## config.mk

```make
export PLATFORM = ihp-sg13g2
export DESIGN_NAME = instruction_prefetch_flat
export DESIGN_NICKNAME = d
export VERILOG_FILES = /design/src/rtl/instruction_prefetch_if.sv /design/src/rtl/instruction_prefetch.sv /design/src/flat_wrapper.sv
export SDC_FILE = /design/constraint.sdc
export NUM_CORES = 1
export LEC_CHECK = 0
export ABC_CLOCK_PERIOD_IN_PS = 1650
export BUFFER_PORTS_ARGS = -buffer_cell sg13g2_buf_4
export CAP_MARGIN = 15
export CORE_ASPECT_RATIO = 0.7
export CORE_MARGIN = 35
export CORE_UTILIZATION = 59
export CTS_BUF_LIST = sg13g2_buf_2
export DETAILED_ROUTE_END_ITERATION = 8
export PLACE_DENSITY = 0.83
export SLEW_MARGIN = 25
export SYNTH_ARGS = -nofsm -noshare
export SYNTH_HDL_FRONTEND = slang
export SYNTH_SLANG_ARGS = --single-unit
export TNS_END_PERCENT = 10
```

## constraint.sdc

```tcl
create_clock -name clk -period 1.65 [get_ports clk]
set_input_delay 0.33 -clock clk [delete_from_list [all_inputs] [get_ports clk]]
set_output_delay 0.33 -clock clk [all_outputs]
set_load 0.05 [all_outputs]
```

## src/rtl/instruction_prefetch_if.sv

```systemverilog
// Memory-side and fetch-side signals of the instruction prefetch unit.
// master = prefetch unit, slave = surrounding memory/fetch environment.
interface instruction_prefetch_if;
    logic        write_pc_i;
    logic [31:0] pc_i;
    logic        mem_req_o;
    logic [31:0] mem_addr_o;
    logic        mem_ack_i;
    logic [31:0] mem_data_i;
    logic        instr_valid_o;
    logic [31:0] instr_o;
    logic [31:0] pc_o;
    logic        instr_ready_i;

    modport master (
        input  write_pc_i, pc_i, mem_ack_i, mem_data_i, instr_ready_i,
        output mem_req_o, mem_addr_o, instr_valid_o, instr_o, pc_o
    );

    modport slave (
        output write_pc_i, pc_i, mem_ack_i, mem_data_i, instr_ready_i,
        input  mem_req_o, mem_addr_o, instr_valid_o, instr_o, pc_o
    );
endinterface

```

## src/rtl/instruction_prefetch.sv

```systemverilog
// Fetch PC plus DEPTH-entry {pc,instr} FIFO; ack-to-valid 1 cycle, mem_req_o drops while full.
// Define INSTRUCTION_PREFETCH_BYPASS_EN to present an acked word directly when the FIFO is empty.
module instruction_prefetch #(
    parameter int unsigned DEPTH    = 4,
    parameter logic [31:0] RESET_PC = 32'h0000_0000
) (
    input  logic                  clk,
    input  logic                  rst,
    instruction_prefetch_if.master bus
);
    localparam int unsigned PTR_W = (DEPTH > 1) ? $clog2(DEPTH) : 1;
    localparam logic [PTR_W:0] FULL_CNT = (PTR_W + 1)'(DEPTH);

    typedef enum logic {
        ST_IDLE = 1'b0,
        ST_RUN  = 1'b1
    } state_t;

    state_t            r_state;
    state_t            w_state_nxt;
    logic [31:0]       r_fetch_pc;
    logic [PTR_W-1:0]  r_rd_ptr;
    logic [PTR_W-1:0]  r_wr_ptr;
    logic [PTR_W:0]    r_count;
    logic [31:0]       r_fifo_pc    [DEPTH];
    logic [31:0]       r_fifo_instr [DEPTH];

    logic              w_run;
    logic              w_req;
    logic              w_nonempty;
    logic              w_accept;
    logic              w_push;
    logic              w_pop;
    logic              w_valid;
    logic [31:0]       w_instr;
    logic [31:0]       w_pc;
    logic              w_unused;

    // Request issue starts one cycle after reset release.
    always_ff @(posedge clk or negedge rst) begin
        if (!rst) begin
            r_state <= ST_IDLE;
        end else begin
            r_state <= w_state_nxt;
        end
    end

    always_comb begin
        w_state_nxt = r_state;
        w_run       = 1'b0;
        case (r_state)
            ST_IDLE: w_state_nxt = ST_RUN;
            ST_RUN:  w_run       = 1'b1;
            default: w_state_nxt = ST_IDLE;
        endcase
    end

    assign w_nonempty = (r_count != '0);
    assign w_req      = w_run && (r_count != FULL_CNT);
    assign w_accept   = w_req && bus.mem_ack_i && !bus.write_pc_i;
    assign w_pop      = w_nonempty && bus.instr_ready_i && !bus.write_pc_i;

`ifdef INSTRUCTION_PREFETCH_BYPASS_EN
    logic w_bypass;
    assign w_bypass = w_accept && !w_nonempty;
    // A bypassed word taken by the consumer never enters storage.
    assign w_push   = w_accept && !(w_bypass && bus.instr_ready_i);
`else
    assign w_push   = w_accept;
`endif

    always_ff @(posedge clk or negedge rst) begin
        if (!rst) begin
            r_fetch_pc <= RESET_PC;
            r_rd_ptr   <= '0;
            r_wr_ptr   <= '0;
            r_count    <= '0;
        end else if (bus.write_pc_i) begin
            r_fetch_pc <= {bus.pc_i[31:2], 2'b00};
            r_rd_ptr   <= '0;
            r_wr_ptr   <= '0;
            r_count    <= '0;
        end else begin
            if (w_accept) begin
                r_fetch_pc <= r_fetch_pc + 32'd4;
            end
            if (w_push) begin
                r_wr_ptr <= r_wr_ptr + PTR_W'(1);
            end
            if (w_pop) begin
                r_rd_ptr <= r_rd_ptr + PTR_W'(1);
            end
            case ({w_push, w_pop})
                2'b10:   r_count <= r_count + 1'b1;
                2'b01:   r_count <= r_count - 1'b1;
                default: r_count <= r_count;
            endcase
        end
    end

    // Storage needs no reset: the head is masked whenever count is zero.
    always_ff @(posedge clk) begin
        if (w_push) begin
            r_fifo_pc[r_wr_ptr]    <= r_fetch_pc;
            r_fifo_instr[r_wr_ptr] <= bus.mem_data_i;
        end
    end

    always_comb begin
        w_valid = w_nonempty;
        w_instr = w_nonempty ? r_fifo_instr[r_rd_ptr] : 32'd0;
        w_pc    = w_nonempty ? r_fifo_pc[r_rd_ptr]    : 32'd0;
`ifdef INSTRUCTION_PREFETCH_BYPASS_EN
        if (w_bypass) begin
            w_valid = 1'b1;
            w_instr = bus.mem_data_i;
            w_pc    = r_fetch_pc;
        end
`endif
    end

    assign bus.mem_req_o     = w_req;
    assign bus.mem_addr_o    = r_fetch_pc;
    assign bus.instr_valid_o = w_valid;
    assign bus.instr_o       = w_instr;
    assign bus.pc_o          = w_pc;

    assign w_unused = &{1'b0, bus.pc_i[1:0]};
endmodule

```

## src/flat_wrapper.sv

```systemverilog
// flat-port wrapper written by rule: the top's interface ports become plain ports
module instruction_prefetch_flat 
#(
    parameter int unsigned DEPTH    = 4,
    parameter logic [31:0] RESET_PC = 32'h0000_0000
)
  (clk, rst, bus_write_pc_i, bus_pc_i, bus_mem_ack_i, bus_mem_data_i, bus_instr_ready_i, bus_mem_req_o, bus_mem_addr_o, bus_instr_valid_o, bus_instr_o, bus_pc_o);
  instruction_prefetch_if bus_i ();
  input  logic clk;
  input  logic rst;
  input wire logic [$bits(bus_i.write_pc_i)-1:0] bus_write_pc_i;
  input wire logic [$bits(bus_i.pc_i)-1:0] bus_pc_i;
  input wire logic [$bits(bus_i.mem_ack_i)-1:0] bus_mem_ack_i;
  input wire logic [$bits(bus_i.mem_data_i)-1:0] bus_mem_data_i;
  input wire logic [$bits(bus_i.instr_ready_i)-1:0] bus_instr_ready_i;
  output wire logic [$bits(bus_i.mem_req_o)-1:0] bus_mem_req_o;
  output wire logic [$bits(bus_i.mem_addr_o)-1:0] bus_mem_addr_o;
  output wire logic [$bits(bus_i.instr_valid_o)-1:0] bus_instr_valid_o;
  output wire logic [$bits(bus_i.instr_o)-1:0] bus_instr_o;
  output wire logic [$bits(bus_i.pc_o)-1:0] bus_pc_o;
  assign bus_i.write_pc_i = bus_write_pc_i;
  assign bus_i.pc_i = bus_pc_i;
  assign bus_i.mem_ack_i = bus_mem_ack_i;
  assign bus_i.mem_data_i = bus_mem_data_i;
  assign bus_i.instr_ready_i = bus_instr_ready_i;
  assign bus_mem_req_o = bus_i.mem_req_o;
  assign bus_mem_addr_o = bus_i.mem_addr_o;
  assign bus_instr_valid_o = bus_i.instr_valid_o;
  assign bus_instr_o = bus_i.instr_o;
  assign bus_pc_o = bus_i.pc_o;
  instruction_prefetch #(.DEPTH(DEPTH), .RESET_PC(RESET_PC)) u_core (.clk(clk), .rst(rst), .bus(bus_i));
endmodule
```

After elaboration in Yosys (flattened, before gate mapping)
Memories as Yosys holds them, arrays and structs flattened.
Cells that the tools add are included.
{"block": "classes", "n_addsub": 5, "n_eq_ne": 3, "n_mux": 13, "n_reduce_logical": 10}
{"op": "$mux 32", "count": 4}
{"op": "$add 32x3->32 const B", "count": 1}
{"op": "$mux 2", "count": 4}
{"op": "$pmux 3 s2", "count": 1}
{"op": "$reduce_bool 3->1", "count": 2}
{"op": "$logic_and 1x1->1", "count": 5}
{"op": "$add 2x1->2 const B", "count": 2}
{"op": "$reduce_bool 2->1", "count": 2}
{"op": "$add 3x1->3 const B", "count": 1}
{"op": "$mux 1", "count": 3}
{"op": "$mux 3", "count": 1}
{"op": "$ne 3x3->1 const B", "count": 1}
{"op": "$sub 3x1->3 const B", "count": 1}
{"op": "$eq 2x1->1 const B", "count": 1}
{"op": "$eq 2x2->1 const B", "count": 1}
{"op": "$logic_not 1->1", "count": 1}
{"block": "word_totals", "reg_bits": 40, "ramBits": 256, "input_bits": 69, "out_inout_bits": 98, "elab_cells": 38, "n_memories": 2}
{"name": "u_core.r_fifo_instr", "words": 4, "width": 32, "read_ports": 1, "rd_clocked_by_memory_dff": 0, "wr": 1, "line": "instruction_prefetch.sv:26", "text": "logic [31:0] r_fifo_instr [DEPTH];"}
{"name": "u_core.r_fifo_pc", "words": 4, "width": 32, "read_ports": 1, "rd_clocked_by_memory_dff": 0, "wr": 1, "line": "instruction_prefetch.sv:25", "text": "logic [31:0] r_fifo_pc [DEPTH];"}

Logic depth before layout (Yosys ltp)
Gate-level depths: netlist (run 1).
{"block": "depth", "word_depth": 7, "ltp_mapped": 9, "mapped_depth_nobuf": 5}

Worst setup path after synthesis (run 1)
OpenSTA, ideal clock, no wires.
{"block": "synth_path", "path_type": "register to output", "from": "reg u_core.r_count[2]", "to": "out bus_instr_o[20]", "arrival_time_ns": 1.120, "t_required_ns": 1.320, "path_slack_ns": 0.200, "path_stages_with_launch": 7, "n_path_buf": 4, "cell_sequence": "dfrbpq_1 buf_2 or3_1 buf_1 buf_1 buf_1 and2_1"}
{"block": "synth_between", "elab_chain_len": 2}
{"element": "from (decl)", "line": "instruction_prefetch.sv:24", "text": "logic [PTR_W:0] r_count;"}
{"element": "from (signal assigned)", "line": "instruction_prefetch.sv:94", "text": "2'b10: r_count <= r_count + 1'b1;"}
{"element": "from (signal assigned)", "line": "instruction_prefetch.sv:95", "text": "2'b01: r_count <= r_count - 1'b1;"}
{"element": "from (signal assigned)", "line": "instruction_prefetch.sv:96", "text": "default: r_count <= r_count;"}
{"element": "$reduce_bool 3->1", "line": "instruction_prefetch.sv:58", "text": "assign w_nonempty = (r_count != '0);"}
{"element": "named net bus_instr_valid_o", "line": "flat_wrapper.sv:18", "text": "output wire logic [$bits(bus_i.instr_valid_o)-1:0] bus_instr_valid_o;"}
{"element": "$mux 32", "line": "instruction_prefetch.sv:111", "text": "w_instr = w_nonempty ? r_fifo_instr[r_rd_ptr] : 32'd0;"}
{"element": "to (decl)", "line": "flat_wrapper.sv:19", "text": "output wire logic [$bits(bus_i.instr_o)-1:0] bus_instr_o;"}
The timed path passes the listed nets, and every way through them passes these cells.

Final worst setup path (run 1)
{"block": "layout_path", "from": "reg u_core.r_rd_ptr[0]", "to": "out bus_pc_o[13]"}
{"block": "layout_between", "elab_chain_len": 2}
{"element": "from (decl)", "line": "instruction_prefetch.sv:22", "text": "logic [PTR_W-1:0] r_rd_ptr;"}
{"element": "from (signal assigned)", "line": "instruction_prefetch.sv:91", "text": "r_rd_ptr <= r_rd_ptr + PTR_W'(1);"}
{"element": "$mem_v2 4x32"}
{"element": "$mux 32", "line": "instruction_prefetch.sv:112", "text": "w_pc = w_nonempty ? r_fifo_pc[r_rd_ptr] : 32'd0;"}
{"element": "to (decl)", "line": "flat_wrapper.sv:20", "text": "output wire logic [$bits(bus_i.pc_o)-1:0] bus_pc_o;"}
No other way between the ends.

==> run_results.csv, run 1 <==
group,metric,value,unit
synth,syn_area_per_cell,26.3,µm²
clocking,clockBufferDepth,3,
final_layout,fin_nets,1608,
synth,yosys_warnings,1,
route,vias,8667,
worst_setup_path,worstPathMaxFanout,7,
route,first_iter_violations,445,
die,start_util,61.3,%
final_layout,drive_above_1_share,21.4,%
route,route.metal3.wl,20500,µm
place,place.gp.congestion,0.520,
run,maxCapViolCount,0,
worst_setup_path,path_common_cell,"buf_4",
worst_setup_path,worstSetupStartpointType,"flop",
synth,synth-seq-cells,286,
timing,fin_tns_setup,-0.323,ns
route,dr_wl_metal4,919,µm
clocking,h-tree-depth,4,
timing,final_max_slew_viol_count,0,
global_route,grt_pass1_wl,69000,µm
worst_setup_path,cp.buffers_inverters,3,
route,vias_per_cell,5.56,
global_route,antenna_found_initial,1,
route,drc,0,
worst_setup_path,cp_cell_sequence,"buf_16 -> buf_4 -> mux4_1 -> and2_1 -> buf_4",
die,io_pins,167,
synth,mappedNetlistArea,25100,µm²
synth,syn-instance-count,956,
place,place_inst,1393,
place,portBuffers,160,
synth,ys_types,33,
global_route,grt_max_degree,17,
worst_setup_path,cp.required,1.32,ns
timing,setup_viol,27,
status,violations,"fanout limit, setup timing",
timing,slew-limit-headroom,89.5,%
route,wl_per_cell,30.6,µm
worst_setup_path,slowest_delay,0.25,ns
global_route,grt_use_total,7.79,%
clocking,clk_pin_slew_worst_paths,0.06,ns
worst_setup_path,critical_path.top_delay_family,"buffers and inverters",
die,fp.coreArea,41000,µm²
die,die_width,317,µm
clocking,cts_root_buf,"buf_2",
global_route,grt_overflow,0,
power,power_leakage,0.863,µW
final_layout,areaGrowthSynthToFinish,23.9,%
worst_setup_path,path_class,"reg -> out",
timing,rsz0062_at_grt,"true",
worst_setup_path,crit_path_end_kind,"output pin",
hold_path,min_path_type,"in -> reg",
timing,worst_pin_slew,0.264,ns
clocking,clock_latency,0.48,ns
timing,setup_slack,-0.0458,ns
route,wl,47700,µm
timing,final.setup_skew,0.0190,ns
route,first_pass_iters,5,
global_route,grt_pass1_vias,9300,
timing,hold_violations,0,
final_layout,n_antenna_cell,0,
status,status,"finished with violations",
die,dieHeight,243,µm
timing,drv_fanout,1,
synth,ys_seq_area_share,55.8,%
die,die_area,76800,µm²
route,wl_metal2,26300,µm
final_layout,final_area,31100,µm²
place,dp_hpwl,35900,µm
clocking,cts_buffers,78,
die,taps,0,
timing,max_freq,590,MHz
place,dpl_cell_area,28700,µm²
power,peakVddDrop,8530,µV
worst_setup_path,arrival,1.37,ns
timing,finalCriticalPeriod,1.70,ns
final_layout,fin_cells,1558,
route,ant_nets,0,
timing,final.period_utilization,103,%
die,fp-row-count,44,
clocking,cts_sinks,286,
final_layout,final_core_util,76.0,%
worst_setup_path,cp_slowest_cell,"mux4_1",
power,power_density,570,nW/µm²
clocking,cts_tree,"built",
[power breakdown]
part	internal, µW	switching [µW]
sequential	10900	437
combinational	2080	1700
clock	998	1650
total	13900	3790
[tightest hold or removal path, stage by stage]
cell	delay (ns)
buf_4	0.09
a21oi_1	0.06
o21ai_1	0.04
a21oi_1	0.04
[sequential cells by signal (all words and copies together) (netlist names)]
name,cells
u_core.r_fifo_instr,128
u_core.r_fifo_pc,120
u_core.r_count,3
u_core.r_rd_ptr,2
u_core.r_wr_ptr,2
u_core.r_state,1
u_core.bus.mem_addr_o,30
[kinds of logic (layout without fill, tap and decap cells)]
kind of cell / count (synthesis) / count (layout) / share of synthesized area (%)
buffers and inverters: 111 / 462 / 6.75
and+or+nand+nor: 171 / 171 / 6.48
xor gates and xnor gates: 36 / 36 / 2.08
other: 2 / 253 / 0.0578
AOI/OAI and AO/OA: 41 / 41 / 1.56
muxes: 309 / 309 / 27.3
DFF: 286 / 286 / 55.8
[area by class of cell]
class                      instances  area [µm²]
multi-input combinational        557        9410
clock buffer                      81         735
tie                              253        1840
fill                            1555        9830
timing repair buffer             357        5000
clock inverter                    18        99.8
inverter                           6        32.7
sequential                       286       14000
[routing by layer]
metal / global-route usage (%) / share of wire [%] / vias up
Metal1: - / - / 4621
Metal2: 18.8 / 55 / 3917
Metal3: 12.9 / 43 / 129
Metal4: 0.0498 / 1.9 / 0
Metal5: 0 / 0 / -
[cells in the mapped netlist]
master	number	area (µm²)
buf_8	49	1160
or3_1	1	12.7
o21ai_1	34	308
nor4_1	6	65.3
xnor2_1	20	290
nor2_2	1	10.9
buf_16	1	45.4
a21oi_2	2	29.0
mux2_2	3	59.9
nand2_1	43	312
nor2_1	7	50.8
dfrbpq_1	286	14000
and3_1	2	25.4
nor4_2	3	65.3
tiehi	1	7.26
buf_2	14	127
nor3_2	7	114
nand4_1	11	120
a21o_1	2	25.4
nand2b_1	3	27.2
inv_1	6	32.7
a21oi_1	2	18.1
nand3_1	14	127
mux2_1	244	4430
mux4_1	62	2360
and4_1	5	72.6
and4_2	1	16.3
buf_1	36	261
a22oi_1	1	10.8
and2_1	67	608
xor2_1	16	232
buf_4	5	72.6
tielo	1	7.26
[worst paths after layout]
| kind | start | endpoint | slack [ns] | cells after the start |
|---|---|---|---|---|
| setup / recovery | u_core.r_rd_ptr[0] | bus_pc_o[13] | -0.05 | 5 |
| hold reg to reg | u_core.r_fifo_pc[3][17] | u_core.r_fifo_pc[3][17] | 0.29 | 2 |
| hold / removal | bus_instr_ready_i | u_core.r_count[2] | 0.12 | 4 |
| setup reg to reg | u_core.r_count[0] | u_core.r_fifo_instr[2][0] | 0.10 | 8 |
| max in group asynchronous | rst | u_core.bus.mem_addr_o[4] | 0.73 | 4 |
| min in group asynchronous | rst | u_core.bus.mem_addr_o[25] | 0.42 | 2 |
[placed cells by master (no fill, tap or decap)]
cell           count
dlygate4sd3_1     63
nand4_1           11
nor2_2             1
inv_2              1
a22oi_1            1
and4_2             1
a21o_1             2
tielo              4
xor2_1            16
buf_16             5
and2_1            58
mux2_2             3
o21ai_1           34
buf_1             72
dfrbpq_1         282
nor4_2             3
xnor2_1           20
or3_1              1
nor2_1             7
a21oi_1            2
nor4_1             6
nor3_2             7
nand2_1           43
dfrbpq_2           4
buf_8             26
a21oi_2            2
mux4_1            62
nand2b_1           3
and4_1             5
and2_2             9
inv_1             23
buf_2            112
buf_4            160
tiehi            249
mux2_1           244
and3_1             2
nand3_1           14
[stage by stage]
step,setup WS (ns),power (µW),hold slack [ns]
3_5_place_dp,0.108,14900,0.284
5_1_grt,-0.189,18300,0.0424
2_1_floorplan,0.200,13800,0.262
6_report,-0.0458,17700,0.117
3_3_place_gp,0.135,14800,0.276
4_1_cts,-0.0894,17600,0.000353
[what timing repair did]
item,CTS,global route
hold buffers,10,53
setup buffers,2,1
hold endpoints to repair,10,152
gates resized for setup,60,31
endpoints found under the setup margin,63,133
pin swaps,4,3
Power figures use the tool's default switching activity.
==> run 2, diff against run 1 <==
--- a/config.mk
+++ b/config.mk
@@ -13,6 +13,7 @@
 export CORE_UTILIZATION = 59
 export CTS_BUF_LIST = sg13g2_buf_2
 export DETAILED_ROUTE_END_ITERATION = 8
+export HOLD_SLACK_MARGIN = 0.15
 export PLACE_DENSITY = 0.83
 export SLEW_MARGIN = 25
 export SYNTH_ARGS = -nofsm -noshare
==> run_results.csv, run 2 (synthesis gave the netlist of run 1 again) <==
group,metric,value,unit
status,status,"finished with violations",
status,violations,"fanout limit, setup timing",
power,peakVddDrop,8540,µV
power,p_sw,3800,µW
global_route,grt_max_degree,17,
route,vias_per_cell,5.59,
route,wl,47900,µm
clocking,cts_tree,"built",
die,io_pins,167,
place,portBuffers,160,
route,drc,0,
die,die_width,317,µm
place,dp_hpwl,35900,µm
timing,rsz0062_at_grt,"true",
die,fp-row-count,44,
final_layout,regMostFlops,"u_core.r_fifo_instr",
global_route,grt_pass1_wl,71500,µm
route,first_pass_iters,5,
global_route,metal3_usage,13.0,%
global_route,grt_pass1_vias,9617,
worst_setup_path,arrival,1.36,ns
timing,fin_tns_setup,-0.355,ns
die,die_area,76800,µm²
die,dieHeight,243,µm
global_route,use_metal4,0.0498,%
clocking,cts_buffers,78,
final_layout,multi_input_area,9410,µm²
final_layout,n_antenna_cell,0,
hold_path,min_path_type,"in -> reg",
worst_setup_path,critical_path.top_delay_family,"buffers and inverters",
worst_setup_path,worstSetupStartpointType,"flop",
global_route,grt_overflow,0,
die,start_util,61.3,%
die,fp.coreArea,41000,µm²
power,power_leakage,0.858,µW
clocking,clock_latency,0.48,ns
global_route,grt-busiest-layer,"Metal2",
clocking,cts_root_buf,"buf_2",
final_layout,layout_common_cells,"dfrbpq_1, tiehi, mux2_1",
timing,finalCriticalPeriod,1.69,ns
route,vias,8746,
power,internal_power,14000,µW
timing,setup_slack,-0.0384,ns
worst_setup_path,cp_cell_sequence,"buf_16 -> buf_4 -> mux4_1 -> and2_1 -> buf_4",
timing,worst_pin_slew,0.269,ns
timing,max_freq,592,MHz
timing,drv_fanout,1,
power,power_frac_comb,21.4,%
worst_setup_path,crit_path_end_kind,"output pin",
timing,final_max_slew_viol_count,0,
final_layout,fillers,1544,
final_layout,final_core_util,76.3,%
final_layout,largest_reg_flops,128,
clocking,clockBufferDepth,3,
worst_setup_path,slowest_delay,0.24,ns
power,seq_power_share,63.7,%
global_route,grt_use_total,8.05,%
worst_setup_path,cp.buffers_inverters,3,
global_route,metal2_usage,19.8,%
run,maxCapViolCount,0,
clocking,cts_sinks,286,
final_layout,drive_above_1_share,21.5,%
die,taps,0,
route,first_iter_violations,430,
route,ant_nets,0,
worst_setup_path,cp_slowest_cell,"mux4_1",
timing,final.period_utilization,102,%
worst_setup_path,cp.required,1.32,ns
final_layout,fin_nets,1614,
final_layout,areaGrowthSynthToFinish,24.4,%
timing,slew-limit-headroom,89.3,%
timing,final.setup_skew,0.0255,ns
final_layout,register_area,14000,µm²
final_layout,layout_commonest_cell,"dfrbpq_1",
place,place.gp.congestion,0.520,
timing,setup_viol,27,
global_route,antenna_found_initial,1,
clocking,h-tree-depth,4,
route,wl_per_cell,30.7,µm
worst_setup_path,path_class,"reg -> out",
power,power_frac_clock,14.9,%
clocking,clk_pin_slew_worst_paths,0.06,ns
worst_setup_path,worstPathMaxFanout,7,
timing,hold_violations,0,
worst_setup_path,path_common_cell,"buf_4",
power,swShare,21.4,%
place,place_ws,0.108,ns
power,power_density,568,nW/µm²
timing,whs,0.236,ns
==> run 2: power groups by stage <==
stage / Combinational (µW) / Clock (µW) / Sequential [µW]
after global routing: 4050 / 2950 / 11400
final: 3810 / 2650 / 11300
after floorplan: 2450 / 0 / 11400
after global placement: 3390 / 0 / 11400
after CTS: 3730 / 2640 / 11300
after detailed placement: 3450 / 0 / 11500
==> run 2: cell type report <==
type,instances,share of cell area [%]
Tie cell,253,5.88
Clock inverter,18,0.319
Sequential cell,286,44.9
Timing Repair Buffer,363,16.3
Inverter,6,0.105
Clock buffer,81,2.35
Multi-Input combinational cell,557,30.1
==> run 2: worst min-delay path: stages <==
cell	delay, ns
buf_4	0.06
nand3_1	0.04
a21o_1	0.10
a22oi_1	0.06
nor2_1	0.05
==> run 2: final timing paths <==
kind                       cells past startpoint                        end  slack, ns                      start
max                                            5               bus_pc_o[13]      -0.04         u_core.r_rd_ptr[0]
min                                            5          u_core.r_count[1]       0.24              bus_mem_ack_i
max reg2reg                                    6  u_core.bus.mem_addr_o[30]       0.04  u_core.bus.mem_addr_o[26]
min reg2reg                                    2    u_core.r_fifo_pc[3][17]       0.30    u_core.r_fifo_pc[3][17]
max in group asynchronous                      4   u_core.bus.mem_addr_o[4]       0.69                        rst
min in group asynchronous                      2  u_core.bus.mem_addr_o[15]       0.44                        rst
==> run 2: what timing repair did <==
item | CTS | global route
hold buffers | 69 | 0
endpoints found under the setup margin | 63 | 133
pin swaps | 4 | 3
hold endpoints to repair | 167 | 0
setup buffers | 2 | 1
resized for setup | 60 | 34
==> run 2: through the flow <==
stage / cells / power [µW] / area (µm²)
2_1_floorplan: 1207 / 13800 / 26900
3_3_place_gp: 1393 / 14800 / 28700
3_5_place_dp: 1393 / 14900 / 28700
4_1_cts: 1563 / 17700 / 31000
5_1_grt: 1564 / 18400 / 31200
6_report: 1564 / 17800 / 31200
==> run 2: routing by layer <==
metal / part of all wire, % / wire [µm]
Metal4: 2.0 / 953
Metal3: 43 / 20600
Metal5: 0.0083 / 4
Metal2: 55 / 26400
==> run 3, diff against run 2 <==
--- a/config.mk
+++ b/config.mk
@@ -14,7 +14,7 @@
 export CTS_BUF_LIST = sg13g2_buf_2
 export DETAILED_ROUTE_END_ITERATION = 8
 export HOLD_SLACK_MARGIN = 0.15
-export PLACE_DENSITY = 0.83
+export PLACE_DENSITY = 0.86
 export SLEW_MARGIN = 25
 export SYNTH_ARGS = -nofsm -noshare
 export SYNTH_HDL_FRONTEND = slang
==> run_results.csv, run 3 (synthesis gave the netlist of run 1 again) <==
group,metric,value,unit
status,status,"finished with violations",
status,violations,"fanout limit, setup timing",
worst_setup_path,reg2reg_depth,8,
timing,max_freq,577,MHz
final_layout,layout_commonest_cell,"dfrbpq_1",
die,start_util,61.3,%
die,die_width,317,µm
power,p_sw,3870,µW
route,first_pass_iters,4,
worst_setup_path,worstPathMaxFanout,5,
final_layout,largest_reg_flops,128,
final_layout,drive_above_1_share,21.9,%
timing,setup_viol,43,
global_route,grt_max_degree,17,
place,dp_hpwl,35800,µm
global_route,grt_pass1_vias,9745,
die,fp-row-count,44,
timing,whs,0.311,ns
die,taps,0,
die,die_area,76800,µm²
hold_path,min_path_type,"reg -> reg",
final_layout,fin_nets,1615,
route,drc,0,
place,place.gp.congestion,0.511,
worst_setup_path,crit_start,"u_core.r_rd_ptr[0]",
run,maxCapViolCount,0,
power,power_frac_clock,14.9,%
place,place_ws,0.0585,ns
timing,slew-limit-headroom,89.0,%
timing,rsz0062_at_grt,"true",
worst_setup_path,arrival,1.40,ns
worst_setup_path,worstSetupStartpointType,"flop",
worst_setup_path,cp.required,1.32,ns
timing,hold_violations,0,
power,power_leakage,0.855,µW
final_layout,regMostFlops,"u_core.r_fifo_instr",
place,portBuffers,160,
power,peakVddDrop,7460,µV
power,seq_power_share,63.2,%
clocking,h-tree-depth,4,
timing,finalCriticalPeriod,1.73,ns
route,wl_per_cell,31.2,µm
clocking,clockBufferDepth,3,
timing,final_max_slew_viol_count,0,
worst_setup_path,reg2reg_to,"u_core.r_fifo_pc[2][12]",
die,dieHeight,243,µm
timing,drv_fanout,1,
clocking,cts_sinks,286,
power,swShare,21.6,%
clocking,clk_pin_slew_worst_paths,0.06,ns
final_layout,fin_cells,1565,
final_layout,areaGrowthSynthToFinish,25.0,%
die,fp.coreArea,41000,µm²
route,first_iter_violations,437,
route,vias,8881,
route,vias_per_cell,5.67,
place,place_inst,1389,
global_route,grt_use_total,8.19,%
power,power_density,570,nW/µm²
die,io_pins,167,
final_layout,layout_common_cells,"dfrbpq_1, tiehi, mux2_1",
worst_setup_path,crit_path_end_kind,"output pin",
global_route,grt_pass1_wl,72700,µm
clocking,clock_latency,0.49,ns
route,wl,48900,µm
timing,setup_slack,-0.0843,ns
power,internal_power,14000,µW
final_layout,n_antenna_cell,0,
clocking,cts_root_buf,"buf_2",
worst_setup_path,path_class,"reg -> out",
clocking,cts_tree,"built",
hold_path,hold_start,"u_core.r_fifo_pc[3][24]",
timing,final.setup_skew,0.0258,ns
global_route,antenna_found_initial,1,
global_route,grt_overflow,0,
worst_setup_path,r2r_start,"u_core.r_count[0]",
power,power_frac_comb,21.9,%
clocking,cts_buffers,78,
worst_setup_path,cp-endpoint,"bus_instr_o[26]",
route,ant_nets,0,
timing,final.period_utilization,105,%
worst_setup_path,reg2reg_slack,0.12,ns
final_layout,final_core_util,76.7,%
timing,worst_pin_slew,0.275,ns
[run 3: area by class of cell]
type,count,area [µm²]
clock buffer,81,735
clock inverter,18,98.0
fill,1536,9550
inverter,6,32.7
multi-input combinational,557,9420
sequential,286,14000
tie,253,1840
timing repair buffer,364,5260
[run 3: power by group through the flow]
| stage | clock network [µW] | registers (µW) | logic [µW] |
|---|---|---|---|
| final | 2670 | 11300 | 3930 |
| after global routing | 2960 | 11400 | 4170 |
| after CTS | 2640 | 11300 | 3780 |
| after detailed placement | 0 | 11500 | 3450 |
| after global placement | 0 | 11400 | 3400 |
| after floorplan | 0 | 11400 | 2450 |
[run 3: worst min-delay path by stage]
stage | endpoint | slack [ns] | cells past startpoint
global placement | u_core.r_fifo_pc[3][17] | 0.28 | 2
floorplan | u_core.r_fifo_pc[3][17] | 0.26 | 2
finish | u_core.r_fifo_pc[3][24] | 0.31 | 2
detailed placement | u_core.r_fifo_pc[3][17] | 0.28 | 2
CTS | u_core.r_fifo_pc[3][17] | 0.30 | 2
global route | u_core.bus.mem_addr_o[18] | 0.32 | 4
[run 3: timing repair]
item,CTS,global route
gates cloned,0,0
hold endpoints to repair,168,0
endpoints found under the setup margin,63,125
hold buffers,66,0
pin swaps,2,9
resized for setup,68,43
setup buffers,6,5
[run 3: stage by stage]
stage               setup TNS (ns)  instance area, µm²  power (µW)
finish                       -1.76               31400       17900
detailed placement               0               28600       14900
global route                 -9.16               31400       18500
floorplan                        0               26900       13800
CTS                          -1.83               31100       17700
global placement                 0               28600       14800
[run 3: routing by layer]
layer	global-route usage, %	routed length [µm]	up-vias
Metal1	-	-	4629
Metal2	20.9	27900	4119
Metal3	12.6	20200	129
Metal4	0.111	808	4
Metal5	0	20	-
[run 3: critical path, cell delays in order, from the launching register on]
cell and delay (ns):
dfrbpq_2 0.22, buf_2 0.10, buf_8 0.10, buf_2 0.10, mux4_1 0.24, and2_1 0.09
buf_4 0.10
